--- config.mk ---
export PLATFORM = asap7
export DESIGN_NAME = demux_rr_scheduler
export DESIGN_NICKNAME = d
export VERILOG_FILES = /design/src/rtl/demux_rr_scheduler.sv
export SDC_FILE = /design/constraint.sdc
export NUM_CORES = 1
export LEC_CHECK = 0
export BUFFER_PORTS_ARGS = -buffer_cell BUFx2_ASAP7_75t_R
export CORE_MARGIN = 1
export CORE_UTILIZATION = 60
export CORNER = TC
export CTS_CLUSTER_DIAMETER = 10
export DETAILED_ROUTE_END_ITERATION = 8
export HOLD_SLACK_MARGIN = 10.0
export MAX_ROUTING_LAYER = M5
export PLACE_DENSITY = 0.86
export REMOVE_ABC_BUFFERS = 1
export SYNTH_ARGS = -nofsm -noshare
export SYNTH_HDL_FRONTEND = slang
export SYNTH_SLANG_ARGS = --single-unit
--- constraint.sdc ---
# times in ps, capacitances in fF
create_clock -name Clock_In -period 1170 [get_ports Clock_In]
set_clock_uncertainty 15 [all_clocks]
set_input_delay 58.5 -clock Clock_In [delete_from_list [all_inputs] [get_ports Clock_In]]
set_output_delay 58.5 -clock Clock_In [all_outputs]
set_load 5 [all_outputs]
--- src/rtl/demux_rr_scheduler.sv ---
// -----------------------------------------------------------------------------
// demux_rr_scheduler
//
// Purpose
//   Takes one word at a time from a single source and hands it to one of
//   eight destinations. The destination is picked by round robin over the
//   destinations that are ready. A word is granted when it is accepted, and
//   it is then held (Data_Out / Select_Out) until that destination takes it.
//   Data_Out is shared by all eight destinations. Select_Out drives an
//   external 1:8 demux select.
//
// Handshake semantics
//   Source side: a word moves when Data_Valid_In & Data_Ready_Out in the
//   same cycle. Data_Ready_Out depends combinationally on Enable_In and
//   Dest_Ready_In, so the source must not make Data_Valid_In depend on
//   Data_Ready_Out.
//   Destination side: a word moves when Dest_Valid_Out[n] & Dest_Ready_In[n]
//   in the same cycle. Once Dest_Valid_Out[n] is raised it stays raised, with
//   Data_Out and Select_Out unchanged, until destination n takes the word.
//   There is no re-arbitration while a word is held.
//
// Ports
//   Clock_In            rising-edge clock
//   Reset_In            asynchronous, active-low reset
//   Enable_In           allows new words to be accepted (held words still drain)
//   Data_In             source payload
//   Data_Valid_In       source has a word on Data_In
//   Data_Ready_Out      block accepts the source word this cycle
//   Dest_Ready_In[7:0]  destination n can take a word
//   Dest_Valid_Out[7:0] one-hot (or zero): word offered to destination n
//   Data_Out            held payload
//   Select_Out[2:0]     index of the granted destination
//   Transfer_Count_Out  completed destination transfers (wraps at 16 bits)
//   State_Out           debug: 0 = IDLE, 1 = SEND
// -----------------------------------------------------------------------------
module demux_rr_scheduler #(
  parameter int DATA_WIDTH = 8
) (
  input  logic                  Clock_In,
  input  logic                  Reset_In,
  input  logic                  Enable_In,
  input  logic [DATA_WIDTH-1:0] Data_In,
  input  logic                  Data_Valid_In,
  output logic                  Data_Ready_Out,
  input  logic [7:0]            Dest_Ready_In,
  output logic [7:0]            Dest_Valid_Out,
  output logic [DATA_WIDTH-1:0] Data_Out,
  output logic [2:0]            Select_Out,
  output logic [15:0]           Transfer_Count_Out,
  output logic                  State_Out
);

  typedef enum logic {
    IDLE = 1'b0,
    SEND = 1'b1
  } state_t;

  state_t                  state;
  state_t                  state_next;
  logic [2:0]              last_grant;
  logic [DATA_WIDTH-1:0]   data_q;
  logic [2:0]              select_q;
  logic [15:0]             count_q;

  logic                    complete;
  logic                    accept;
  logic                    data_ready;
  logic                    any_dest_ready;
  logic [2:0]              search_start;
  logic [2:0]              grant;

  // ---------------------------------------------------------------------------
  // Handshake terms
  // ---------------------------------------------------------------------------
  assign any_dest_ready = |Dest_Ready_In;
  assign complete       = (state == SEND) & Dest_Ready_In[select_q];

  // A new word is accepted from IDLE, or in the same cycle the held word
  // leaves. This gives one word per cycle while destinations keep up.
  assign data_ready = Enable_In & any_dest_ready & ((state == IDLE) | complete);
  assign accept     = Data_Valid_In & data_ready;

  // ---------------------------------------------------------------------------
  // Round-robin grant
  // If the held word leaves this cycle, last_grant is only updated at the
  // clock edge, so the search starts from the outgoing select instead. When
  // that destination is the only one ready, the search wraps back to it.
  // ---------------------------------------------------------------------------
  assign search_start = (complete ? select_q : last_grant) + 3'd1;

  always_comb begin
    logic [2:0] idx;
    logic       found;
    grant = search_start;
    found = 1'b0;
    idx   = search_start;
    for (int i = 0; i < 8; i++) begin
      idx = search_start + 3'(i);
      if (!found && Dest_Ready_In[idx]) begin
        grant = idx;
        found = 1'b1;
      end
    end
  end

  // ---------------------------------------------------------------------------
  // FSM
  // ---------------------------------------------------------------------------
  always_ff @(posedge Clock_In or negedge Reset_In) begin
    if (!Reset_In) begin
      state <= IDLE;
    end else begin
      state <= state_next;
    end
  end

  always_comb begin
    state_next = state;
    case (state)
      IDLE: begin
        if (accept) begin
          state_next = SEND;
        end
      end
      SEND: begin
        if (accept) begin
          state_next = SEND;
        end else if (complete) begin
          state_next = IDLE;
        end
      end
      default: state_next = IDLE;
    endcase
  end

  // ---------------------------------------------------------------------------
  // Datapath registers
  // ---------------------------------------------------------------------------
  always_ff @(posedge Clock_In or negedge Reset_In) begin
    if (!Reset_In) begin
      data_q   <= '0;
      select_q <= 3'd0;
    end else if (accept) begin
      data_q   <= Data_In;
      select_q <= grant;
    end
  end

  // Reset value 7 makes the first search after reset start at destination 0.
  always_ff @(posedge Clock_In or negedge Reset_In) begin
    if (!Reset_In) begin
      last_grant <= 3'd7;
    end else if (complete) begin
      last_grant <= select_q;
    end
  end

  always_ff @(posedge Clock_In or negedge Reset_In) begin
    if (!Reset_In) begin
      count_q <= 16'd0;
    end else if (complete) begin
      count_q <= count_q + 16'd1;
    end
  end

  // ---------------------------------------------------------------------------
  // Outputs
  // Dest_Valid_Out is decoded from registered state only, so it drops to zero
  // as soon as reset is asserted.
  // ---------------------------------------------------------------------------
  always_comb begin
    Dest_Valid_Out = 8'd0;
    if (state == SEND) begin
      Dest_Valid_Out[select_q] = 1'b1;
    end
  end

  assign Data_Ready_Out     = data_ready;
  assign Data_Out           = data_q;
  assign Select_Out         = select_q;
  assign Transfer_Count_Out = count_q;
  assign State_Out          = state;

endmodule

Word-level counts from Yosys, hierarchy flattened
Cells that the tools add are included. W data, S select, Z words.

Add/sub/neg operators: 9. Multipliers: 0. Divide/modulo/power cells: 0. Magnitude comparators: 10. Eq/ne operators: 0. Shift-type cells: 0. Muxes and demuxes: 40. Bitwise logic cells: 6. Reductions and logical operators: 16.

Operator list (count): $lt A3 B4 Y1 const B (9); $bmux W1 S3 (9); $mux W3 (8); $mux W1 (20); $add A16 B1 Y16 const B (1); $add A3 B3 Y3 const B (4); $logic_and A1 B1 Y1 (8); $mux W8 (1); $reduce_or A8 Y1 (1); $logic_not A1 Y1 (7); $add A3 B1 Y3 const B (2); $add A3 B2 Y3 const B (2); $and A1 B1 Y1 (4); $demux W1 S3 (1); $ge A3 B1 Y1 const B (1); $pmux W1 S2 (1); $not A1 Y1 (1); $or A1 B1 Y1 (1).

Register bits after elaboration: 31. Latch bits: 0. RAM bits: 0. ROM bits: 0. Output and inout bits: 37. Word-level logic and storage cells: 86. Memories: 0.

Longest topological paths before layout
Gate-level depths: netlist of run 1.

Word-level depth: 29. Gate-level depth with buffers: 15. Depth with buffers taken out: 13.

Worst setup path before layout of run 1
No wires, ideal clock.

Path type: register -> register. Start: register select_q[0] (netlist: Select_Out[0]). End: register count_q[15] (netlist: Transfer_Count_Out[15]). Setup time: 27.8 ps. Data arrival time: 488.2 ps. Data required time: 1127.2 ps. Slack: 639.0 ps. Cell stages (with the launch flop): 13. Buffers on the path: 1. Cells stage by stage: DFFASRHQNx1 BUFx6f OAI21x1 OAI22x1 OR5x1 OR3x1 OR4x1 OR2x2 OR4x1 OR3x1 NOR2x1 AND2x2 XNOR2x1.

Word-level cells in the longest chain between the ends: 3.

RTL lines: start: declaration (line 62) `logic [2:0] select_q;`; start signal: assignment (line 145) `select_q <= grant;`; $bmux W1 S3 (line 76) `assign complete = (state == SEND) & Dest_Ready_In[select_q];`; $mux W1 (implied by the code) (line 76); $and A1 B1 Y1 (line 76); end signal: assignment (line 162) `count_q <= count_q + 16'd1;`; end: declaration (line 63) `logic [15:0] count_q;`.

No other way between the ends. The select of a mux whose other input is x is not followed. A chain may end at the register's enable or synchronous reset.

Worst setup path after layout of run 1
Start: register select_q[0] (netlist: Select_Out[0]). End: register select_q[1] (netlist: Select_Out[1]).

Word-level cells in the longest chain between the ends: 29. Elaborated cells on any way between the ends: 59. Those cells by class: add/sub (8); mux (33); bitwise (4); reduce/logical (14).

RTL lines: parallel branches: the longest is 29 deep, another holds $add A3 B1 Y3.

Several ways; the timed one is not identified. The select of a mux whose other input is x is not followed.

==> reports/metrics.yaml, run 1 <==
clock-root-buffer: "BUFx2"
start_util: 0.628
rsz0062_at_grt: "no"
drive_gt1_frac: 0.345
io_pins: 57
hold_ws_ps: 13.1
detailed_place_hpwl_um: 713
crit_path_start_kind: "register"
max_freq_ghz: 1.49
layout_common_cells: "63 x BUFx2, 51 x NAND2x1, 37 x INVx1"
cts_resized: 0
critical_path_class: "reg2reg"
status: "finished, final reports clean"
hold_class: "in2async"
final_hold_viol_count: 0
r2r_setup_slack_ps: 499
cp_slowest_cell: "DFFASRHQNx1"
detail_route.iter0.violations: 45
htree_levels: 2
finalWeightedCongestion: 0.568
r2r_cells: 13
worstPathCellList: "NAND2x1 -> OAI21x1 -> OAI22x1 -> OR4x2 -> NAND2x2 -> INVx2 -> AOI21x1 -> AOI211x1 -> AND4x1 -> NAND3x1 -> OA211x2 -> OA211x2 -> OA22x2"
synthCells: 337
max_stage_delay_ps: 140
syn2layout_area_growth_pct: 15.1
finalSetupTns_ps: 0
worst_slack_ps: 499
crit_family: "compound AO/OA/AOI/OAI gates"
power-per-cell-area_nw_per_um2: 8260
viasPerCell: 7.22
fp.dieW_um: 10.4
avgRoutedWirePerCell_um: 1.88
crit_required_ps: 1201
ant_nets: 0
cts.path.max_buffers: 2
path_clk_slew_ps: 28
grt-ovfl-total: 0
routed_wl_um: 889
clk_latency_ps: 50
dpl_worst_slack_ps: 517
syn_area_per_cell_um2: 0.126
yosysWarnings: 1
cp-end-kind: "register"
cts_tree: "done"
grt_pass1_wl_um: 1450
core_area_um2: 67.8
peakVddDrop_mv: 2.16
design_area_um2: 49.0
vias: 3422
dieArea_um2: 109
r2r-start: "Select_Out[0]"
period_share: 0.574
worst_slew_pin_slew_ps: 217
grt_max_degree: 32
drt_pass1_iterations: 4
layout_commonest_cell: "BUFx2"
rr_endpoint: "Select_Out[1]"
cp_num_buf_inv: 1
numCtsBuffers: 5
grt_pass1_vias: 3062
drc: 0
diodes: 0
port_buffers: 56
nNetsFinal: 434
post-route-min-period_ps: 671
rows: 30
track_usage: 0.129
slew_viol_final: 0
path_max_fanout: 22
seq_area_frac_synth: 0.276
cpMostUsedCell: "OA211x2"
die_h_um: 10.4
setup_viol: 0
cap_violations: 0
crit_arrival_ps: 702
cts_sinks: 31
synth_cell_types: 39
placed_area_um2: 48.1
ys_ff_latch: 31
slew_headroom: 0.323
syn_area_um2: 42.6
p_leak_nw: 34.1
sequential cells by signal (all words and copies together) (netlist names):
register and cells:
Data_Out 8, Select_Out 3, State_Out 1, Transfer_Count_Out 16, last_grant 3
synth_stat cells (all sizes together):
cell type,n,area share
AOI211,4,0.016
NAND3,2,0.0075
AND3,17,0.035
OA211,10,0.027
OA21,7,0.017
OAI21,13,0.036
OA31,2,0.010
NAND2,54,0.12
OR3,9,0.018
XNOR2,16,0.061
TIEHI,1,0.0010
INV,41,0.045
AOI21,5,0.014
OR2,7,0.014
AO21,16,0.033
DFFASRHQN,31,0.28
AO31,4,0.022
BUF,18,0.038
AND4,9,0.022
AND2,21,0.043
AO211,1,0.0055
AOI22,5,0.017
OR5,6,0.016
OR4,6,0.015
AO32,11,0.030
AO221,7,0.024
NOR3,1,0.0038
NOR2,5,0.010
AO22,2,0.0062
OA22,3,0.010
OAI22,3,0.010
power breakdown:
group | internal (mW) | switching (mW) | total [mW]
Sequential | 0.0445 | 0.0179 | 0.0624
Combinational | 0.139 | 0.182 | 0.322
Clock | 0.0108 | 0.00997 | 0.0207
Total | 0.194 | 0.210 | 0.405
what timing repair did:
| action | 4_1_cts | 5_1_grt |
|---|---|---|
| setup buffers | 0 | 0 |
| hold endpoints to repair | 0 | 2 |
| hold buffers | 0 | 2 |
layer usage:
layer,GRT usage,wire (um),up-vias
M7,-,0,-
M6,-,0,0
M5,0.0315,32,0
M4,0.0155,89,34
M3,0.207,457,265
M2,0.226,310,1814
M1,-,-,1309
logic make-up after synthesis:
logic type | count (synthesis) | share of synthesized area
simple gates | 137 | 0.301
compound gates | 93 | 0.279
buf+inv | 59 | 0.0826
flops | 31 | 0.276
xor+xnor | 16 | 0.0610
other cells | 1 | 0.00103
worst max-delay path by stage:
stage / to / slack [ps] / from / cells after the start
after floorplan: Select_Out[1] / 569 / Select_Out[0] / 13
after global placement: Select_Out[1] / 532 / Select_Out[0] / 13
after detailed placement: Select_Out[1] / 517 / Select_Out[0] / 13
after CTS: Select_Out[1] / 512 / Select_Out[0] / 13
after global routing: Select_Out[1] / 484 / Select_Out[0] / 13
final: Select_Out[1] / 499 / Select_Out[0] / 13
cell type report:
cell class | count | area (um^2)
Multi-Input combinational cell | 246 | 27.3
Timing Repair Buffer | 58 | 4.23
Fill cell | 374 | 18.8
Sequential cell | 31 | 11.8
Tie cell | 31 | 1.36
Inverter | 41 | 1.91
Clock buffer | 7 | 0.744
Tap cell | 60 | 1.75
stage by stage:
stage	util	power, mW	std cells
floorplan	-	0.339	349
global placement	0.709	0.380	465
detailed placement	0.709	0.383	465
CTS	0.720	0.403	472
global route	0.723	0.419	474
finish	0.723	0.405	474
(Power assumes the default switching activity.)
==> run 2, diff against run 1 <==
- ABC_AREA: default -> 1
- CORE_UTILIZATION: 60 -> 57
- PLACE_DENSITY: 0.86 -> 0.82
- clock period: 1170 -> 635 ps (I/O delays scaled with it)
==> run 2 against run 1 <==
Net effect:
- synthesized cell count shrank 1.5%
- count of clock-buffer cells in the layout is the same
- sequential cell count is the same
- die area grew 2.0%
- final area grew 2.2%
- utilization shrank 1.7 points
- sequential share of layout area shrank 0.51 points
- setup slack lost 470 ps
- non-clock buffer count grew 19
- critical path depth grew 5
- global-route usage shrank 0.45 points
- register-to-register slack lost 470 ps
==> reports/metrics.yaml, run 2 <==
grt_pass1_vias: 2949
max_stage_delay_ps: 102
synth_top_area_share: 0.284
critical_path_class: "reg2reg"
cap_violations: 0
synth_top_area_cell: "DFFASRHQNx1"
wl_m2_um: 289
dp.cells: 480
dr_wl_m4_um: 73
routed-wl-m3_um: 447
cts.path.max_buffers: 2
cts_resized: 0
crit_family: "simple AND/OR/NAND/NOR gates"
max_freq_ghz: 1.66
start_util: 0.584
fp.dieW_um: 10.5
dieArea_um2: 111
holdBufCountCts: 14
synth_common_cells: "51 x INVx1, 41 x OAI21x1, 38 x NOR2x1, 36 x NAND2x1, 31 x DFFASRHQNx1"
finalSetupTns_ps: 0
seq_area_frac_synth: 0.284
worst_slack_ps: 31.5
crit_required_ps: 656
die_h_um: 10.5
worst_slew_pin_slew_ps: 120
layout_commonest_cell: "BUFx2"
synthArstFlopShare: 1.00
crit_arrival_ps: 624
synth_ff_type: "DFFASRHQNx1"
cp-end-kind: "register"
synth_cell_types: 29
cp_num_buf_inv: 2
clk_latency_ps: 51
clock-root-buffer: "BUFx2"
final_hold_viol_count: 0
detailed_place_hpwl_um: 682
grt_pass1_wl_um: 1370
fin_cells: 503
rsz0062_at_grt: "no"
routed_wl_um: 833
hold_class: "in2reg"
finalWeightedCongestion: 0.577
slew_headroom: 0.624
viasPerCell: 6.19
io_pins: 57
hold_ws_ps: 13.9
top_layer: "M5"
largest_register_ffs: 16
path_clk_slew_ps: 29
crit_path_start_kind: "register"
track_usage: 0.125
dpl_worst_slack_ps: 35.7
slew_viol_final: 0
cts_sinks: 31
htree_levels: 2
status: "finished, final reports clean"
drt_pass1_iterations: 3
cts_tree: "done"
setup_viol: 0
nNetsFinal: 460
drive_gt1_frac: 0.336
rows: 31
drc: 0
cts_setup_buffers: 0
yosysWarnings: 1
fillCellCount: 378
detail_route.iter0.violations: 65
synthTopCellsByArea: "DFFASRHQNx1 28%, OAI21x1 12%, NOR2x1 8.0%"
cp_slowest_cell: "DFFASRHQNx1"
yosysMostFrequentCell: "INVx1"
path_max_fanout: 10
grt-ovfl-total: 0
port_buffers: 56
ys_ff_latch: 31
syn2layout_area_growth_pct: 20.8
post-route-min-period_ps: 604
core_area_um2: 71.0
layout_common_cells: "76 x BUFx2, 51 x INVx1, 41 x OAI21x1"
vias: 3112
period_share: 0.950
grt_max_degree: 29
numCtsBuffers: 5
worstPathCellList: "NOR2x1 -> NAND3x1 -> NAND2x1 -> OAI21x1 -> NAND2x1 -> NAND2x2 -> BUFx3 -> XOR2x2 -> OAI21x1 -> NAND2x1 -> AOI21x1 -> NAND3x2 -> NOR2x2 -> NAND3x2 -> INVx1 -> NOR2x1 -> AOI21x1 -> OAI21x1"
diodes: 0
syn_area_um2: 41.4
ant_nets: 0
syn_area_per_cell_um2: 0.125
avgRoutedWirePerCell_um: 1.66
synthCells: 332
==> run 2: cell families (layout without fill, tap and decap cells) <==
| kind of cell | count (synthesis) | count (layout) | share of synthesized area |
|---|---|---|---|
| AOI/OAI and AO/OA | 83 | 83 | 0.223 |
| other | 1 | 31 | 0.00106 |
| DFF | 31 | 31 | 0.284 |
| xor gates and xnor gates | 21 | 21 | 0.0813 |
| buffers and inverters | 64 | 143 | 0.0894 |
| and+or+nand+nor | 132 | 132 | 0.321 |
==> run 2: per-stage QoR <==
| stage | cell area, um^2 | utilization |
|---|---|---|
| after floorplan | 41.7 | - |
| after global routing | 50.1 | 0.705 |
| after CTS | 50.0 | 0.704 |
| after global placement | 48.1 | 0.678 |
| final | 50.1 | 0.705 |
| after detailed placement | 48.1 | 0.678 |
==> run 2: layer usage <==
layer  track usage  vias up
M7               -        -
M6               -        0
M5          0.0252        0
M4          0.0173       27
M3           0.210      187
M2           0.208     1667
M1               -     1231
==> run 2: worst paths after layout <==
path | startpoint | end | slack, ps | cells past startpoint
worst max-delay path | Select_Out[2] | Select_Out[1] | 31 | 18
worst min-delay path | Data_In[5] | Data_Out[5] | 14 | 4
worst max register to register | Select_Out[2] | Select_Out[1] | 31 | 18
worst min register to register | Transfer_Count_Out[9] | Transfer_Count_Out[10] | 52 | 2
max in group asynchronous | Reset_In | Data_Out[3] | 527 | 5
min in group asynchronous | Reset_In | last_grant[1] | 19 | 5
==> run 2: cell type report <==
cell class / instances / area, um^2 / area share
clock inverters: 1 / 0.0729 / 0.00146
flip-flops and latches: 31 / 11.8 / 0.235
clock buffers: 7 / 0.744 / 0.0149
tie cells: 31 / 1.36 / 0.0271
well taps: 62 / 1.81 / 0.0361
inverters: 58 / 2.70 / 0.0539
multi-input cells: 236 / 25.9 / 0.518
repair buffers: 77 / 5.70 / 0.114
==> run 2: tightest hold or removal path, delay by kind of cell <==
kind | cells | cell delay (ps)
compound gates | 1 | 18
buf+inv | 2 | 32
simple gates | 1 | 15
Power of run 2 is left out: the tool's default activity adds up to more than one toggle a clock period on the data nets, which glitch-free logic cannot reach.
==> run 3, diff against run 2 <==
- clock period: 635 -> 560 ps (I/O delays scaled with it)
==> run 3 against run 2 <==
Net effect:
- setup slack lost 22 ps
- sequential share of layout area decreased by 1.8 points
- first-iteration DRC count is 28% lower
- sequential cell count is the same
- utilization grew 5.9 points
- routed wire length grew 7.2%
- critical path type unchanged
==> reports/metrics.yaml, run 3 (synthesis results as in run 2) <==
status: "finished, final reports clean"
slew_headroom: 0.617
detail_route.iter0.violations: 47
crit_arrival_ps: 568
cap_violations: 0
grt_pass1_wl_um: 1390
path_max_fanout: 9
drive_gt1_frac: 0.400
final_hold_viol_count: 0
r2r_cells: 21
cp_slowest_cell: "DFFASRHQNx1"
rr_endpoint: "Select_Out[1]"
routed-wl-m3_um: 493
grt-ovfl-total: 0
largest_register_ffs: 16
rsz0062_at_grt: "yes"
core_area_um2: 71.0
worstPathCellList: "BUFx6f -> NOR2x1 -> INVx1 -> NAND3x1 -> NAND2x1 -> OAI21x1 -> BUFx6f -> NOR2x2 -> BUFx4f -> OAI21x1 -> OAI21x1 -> NAND2x1 -> NAND2x2 -> AOI21x1 -> NAND3x2 -> NOR2x2 -> BUFx3 -> AOI22x1 -> NAND2x1 -> AOI21x1 -> OAI21x1"
cts_tree: "done"
dieArea_um2: 111
clk_latency_ps: 51
io_pins: 57
start_util: 0.584
cts.path.max_buffers: 2
period_share: 0.982
grt_max_degree: 29
slew_viol_final: 0
fillCellCount: 341
layout_commonest_cell: "BUFx2"
clock-root-buffer: "BUFx2"
track_usage: 0.124
hold_class: "in2reg"
crit_required_ps: 578
drc: 0
ant_nets: 0
rows: 31
finish.utilization: 0.764
detailed_place_hpwl_um: 688
port_buffers: 56
max_freq_ghz: 1.82
dr_wl_m4_um: 79
r2r-start: "Select_Out[0]"
nNetsFinal: 504
die_h_um: 10.5
worst_slew_pin_slew_ps: 123
post-route-min-period_ps: 550
max_stage_delay_ps: 73
htree_levels: 2
hold_path_end: "Data_Out[3]"
min_path_cells: 4
numCtsBuffers: 5
drt_pass1_iterations: 4
layout_common_cells: "85 x BUFx2, 51 x INVx1, 41 x OAI21x1"
cpMostUsedCell: "OAI21x1"
wl_m2_um: 302
finalWeightedCongestion: 0.593
crit_path_start_kind: "register"
setup_viol: 0
path_clk_slew_ps: 30
cts_sinks: 31
vias: 3352
dpl_worst_slack_ps: 9.50
critical_path_class: "reg2reg"
syn2layout_area_growth_pct: 30.9
grt_pass1_vias: 3017
avgRoutedWirePerCell_um: 1.63
viasPerCell: 6.13
r2r_setup_slack_ps: 10
fp.dieW_um: 10.5
routed_wl_um: 893
hold_path_startpoint: "Data_In[3]"
diodes: 0
cp-end-kind: "register"
worst_slack_ps: 9.91
## run 3: changes by cell type in the layout (fill, tap and decap cells not counted), sizes merged
cell / before / now
BUF: 84 / 127
NAND2: 41 / 42
## run 3: how the worst max path moves through the flow
| stage | startpoint | end | slack [ps] | cells past startpoint |
|---|---|---|---|---|
| 2_1_floorplan | Select_Out[0] | Select_Out[1] | -47 | 18 |
| 3_3_place_gp | Select_Out[1] | Select_Out[1] | 16 | 19 |
| 3_5_place_dp | Select_Out[1] | Select_Out[1] | 9 | 19 |
| 4_1_cts | Select_Out[0] | Select_Out[1] | 5 | 20 |
| 5_1_grt | Select_Out[0] | Select_Out[1] | -7 | 21 |
| 6_report | Select_Out[0] | Select_Out[1] | 10 | 21 |
## run 3: cell type report
type                            instances  area (um^2)  area share
Multi-Input combinational cell        237         26.1       0.481
Clock buffer                            7        0.744      0.0137
Sequential cell                        31         11.8       0.217
Timing Repair Buffer                  120         9.71       0.179
Inverter                               58         2.70      0.0497
Tap cell                               62         1.81      0.0333
Clock inverter                          1       0.0729     0.00134
Tie cell                               31         1.36      0.0250
## run 3: repair_timing
action,4_1_cts,5_1_grt
setup buffers,0,24
hold buffers,21,3
hold endpoints to repair,42,3
endpoints found under the setup margin,0,4
resized for setup,0,5
## run 3: through the flow
stage / cells / setup TNS, ps / instance area [um^2] / hold WS [ps]
after global routing: 547 / -22.9 / 54.2 / 10.1
after CTS: 519 / 0 / 51.5 / 10.0
after detailed placement: 490 / 0 / 49.1 / 40.7
after global placement: 490 / 0 / 49.1 / 40.7
final: 547 / 0 / 54.2 / 12.8
after floorplan: 356 / -156 / 41.7 / -13.7
## run 3: per-layer routing
layer  GRT usage  part of all wire  vias to the layer above
M4        0.0180             0.088                       27
M3         0.219              0.55                      201
M5        0.0172             0.020                        0
M6             -                 0                        0
M1             -                 -                     1320
M2         0.203              0.34                     1804
M7             -                 0                        -
## run 3: worst max-delay path: cells and delay by family (launching register included)
kind	cells	cell delay [ps]
AOI/OAI and AO/OA	7	137
buffers and inverters	5	131
DFF	1	73
and+or+nand+nor	9	168
Power of run 3 is left out for the same reason.
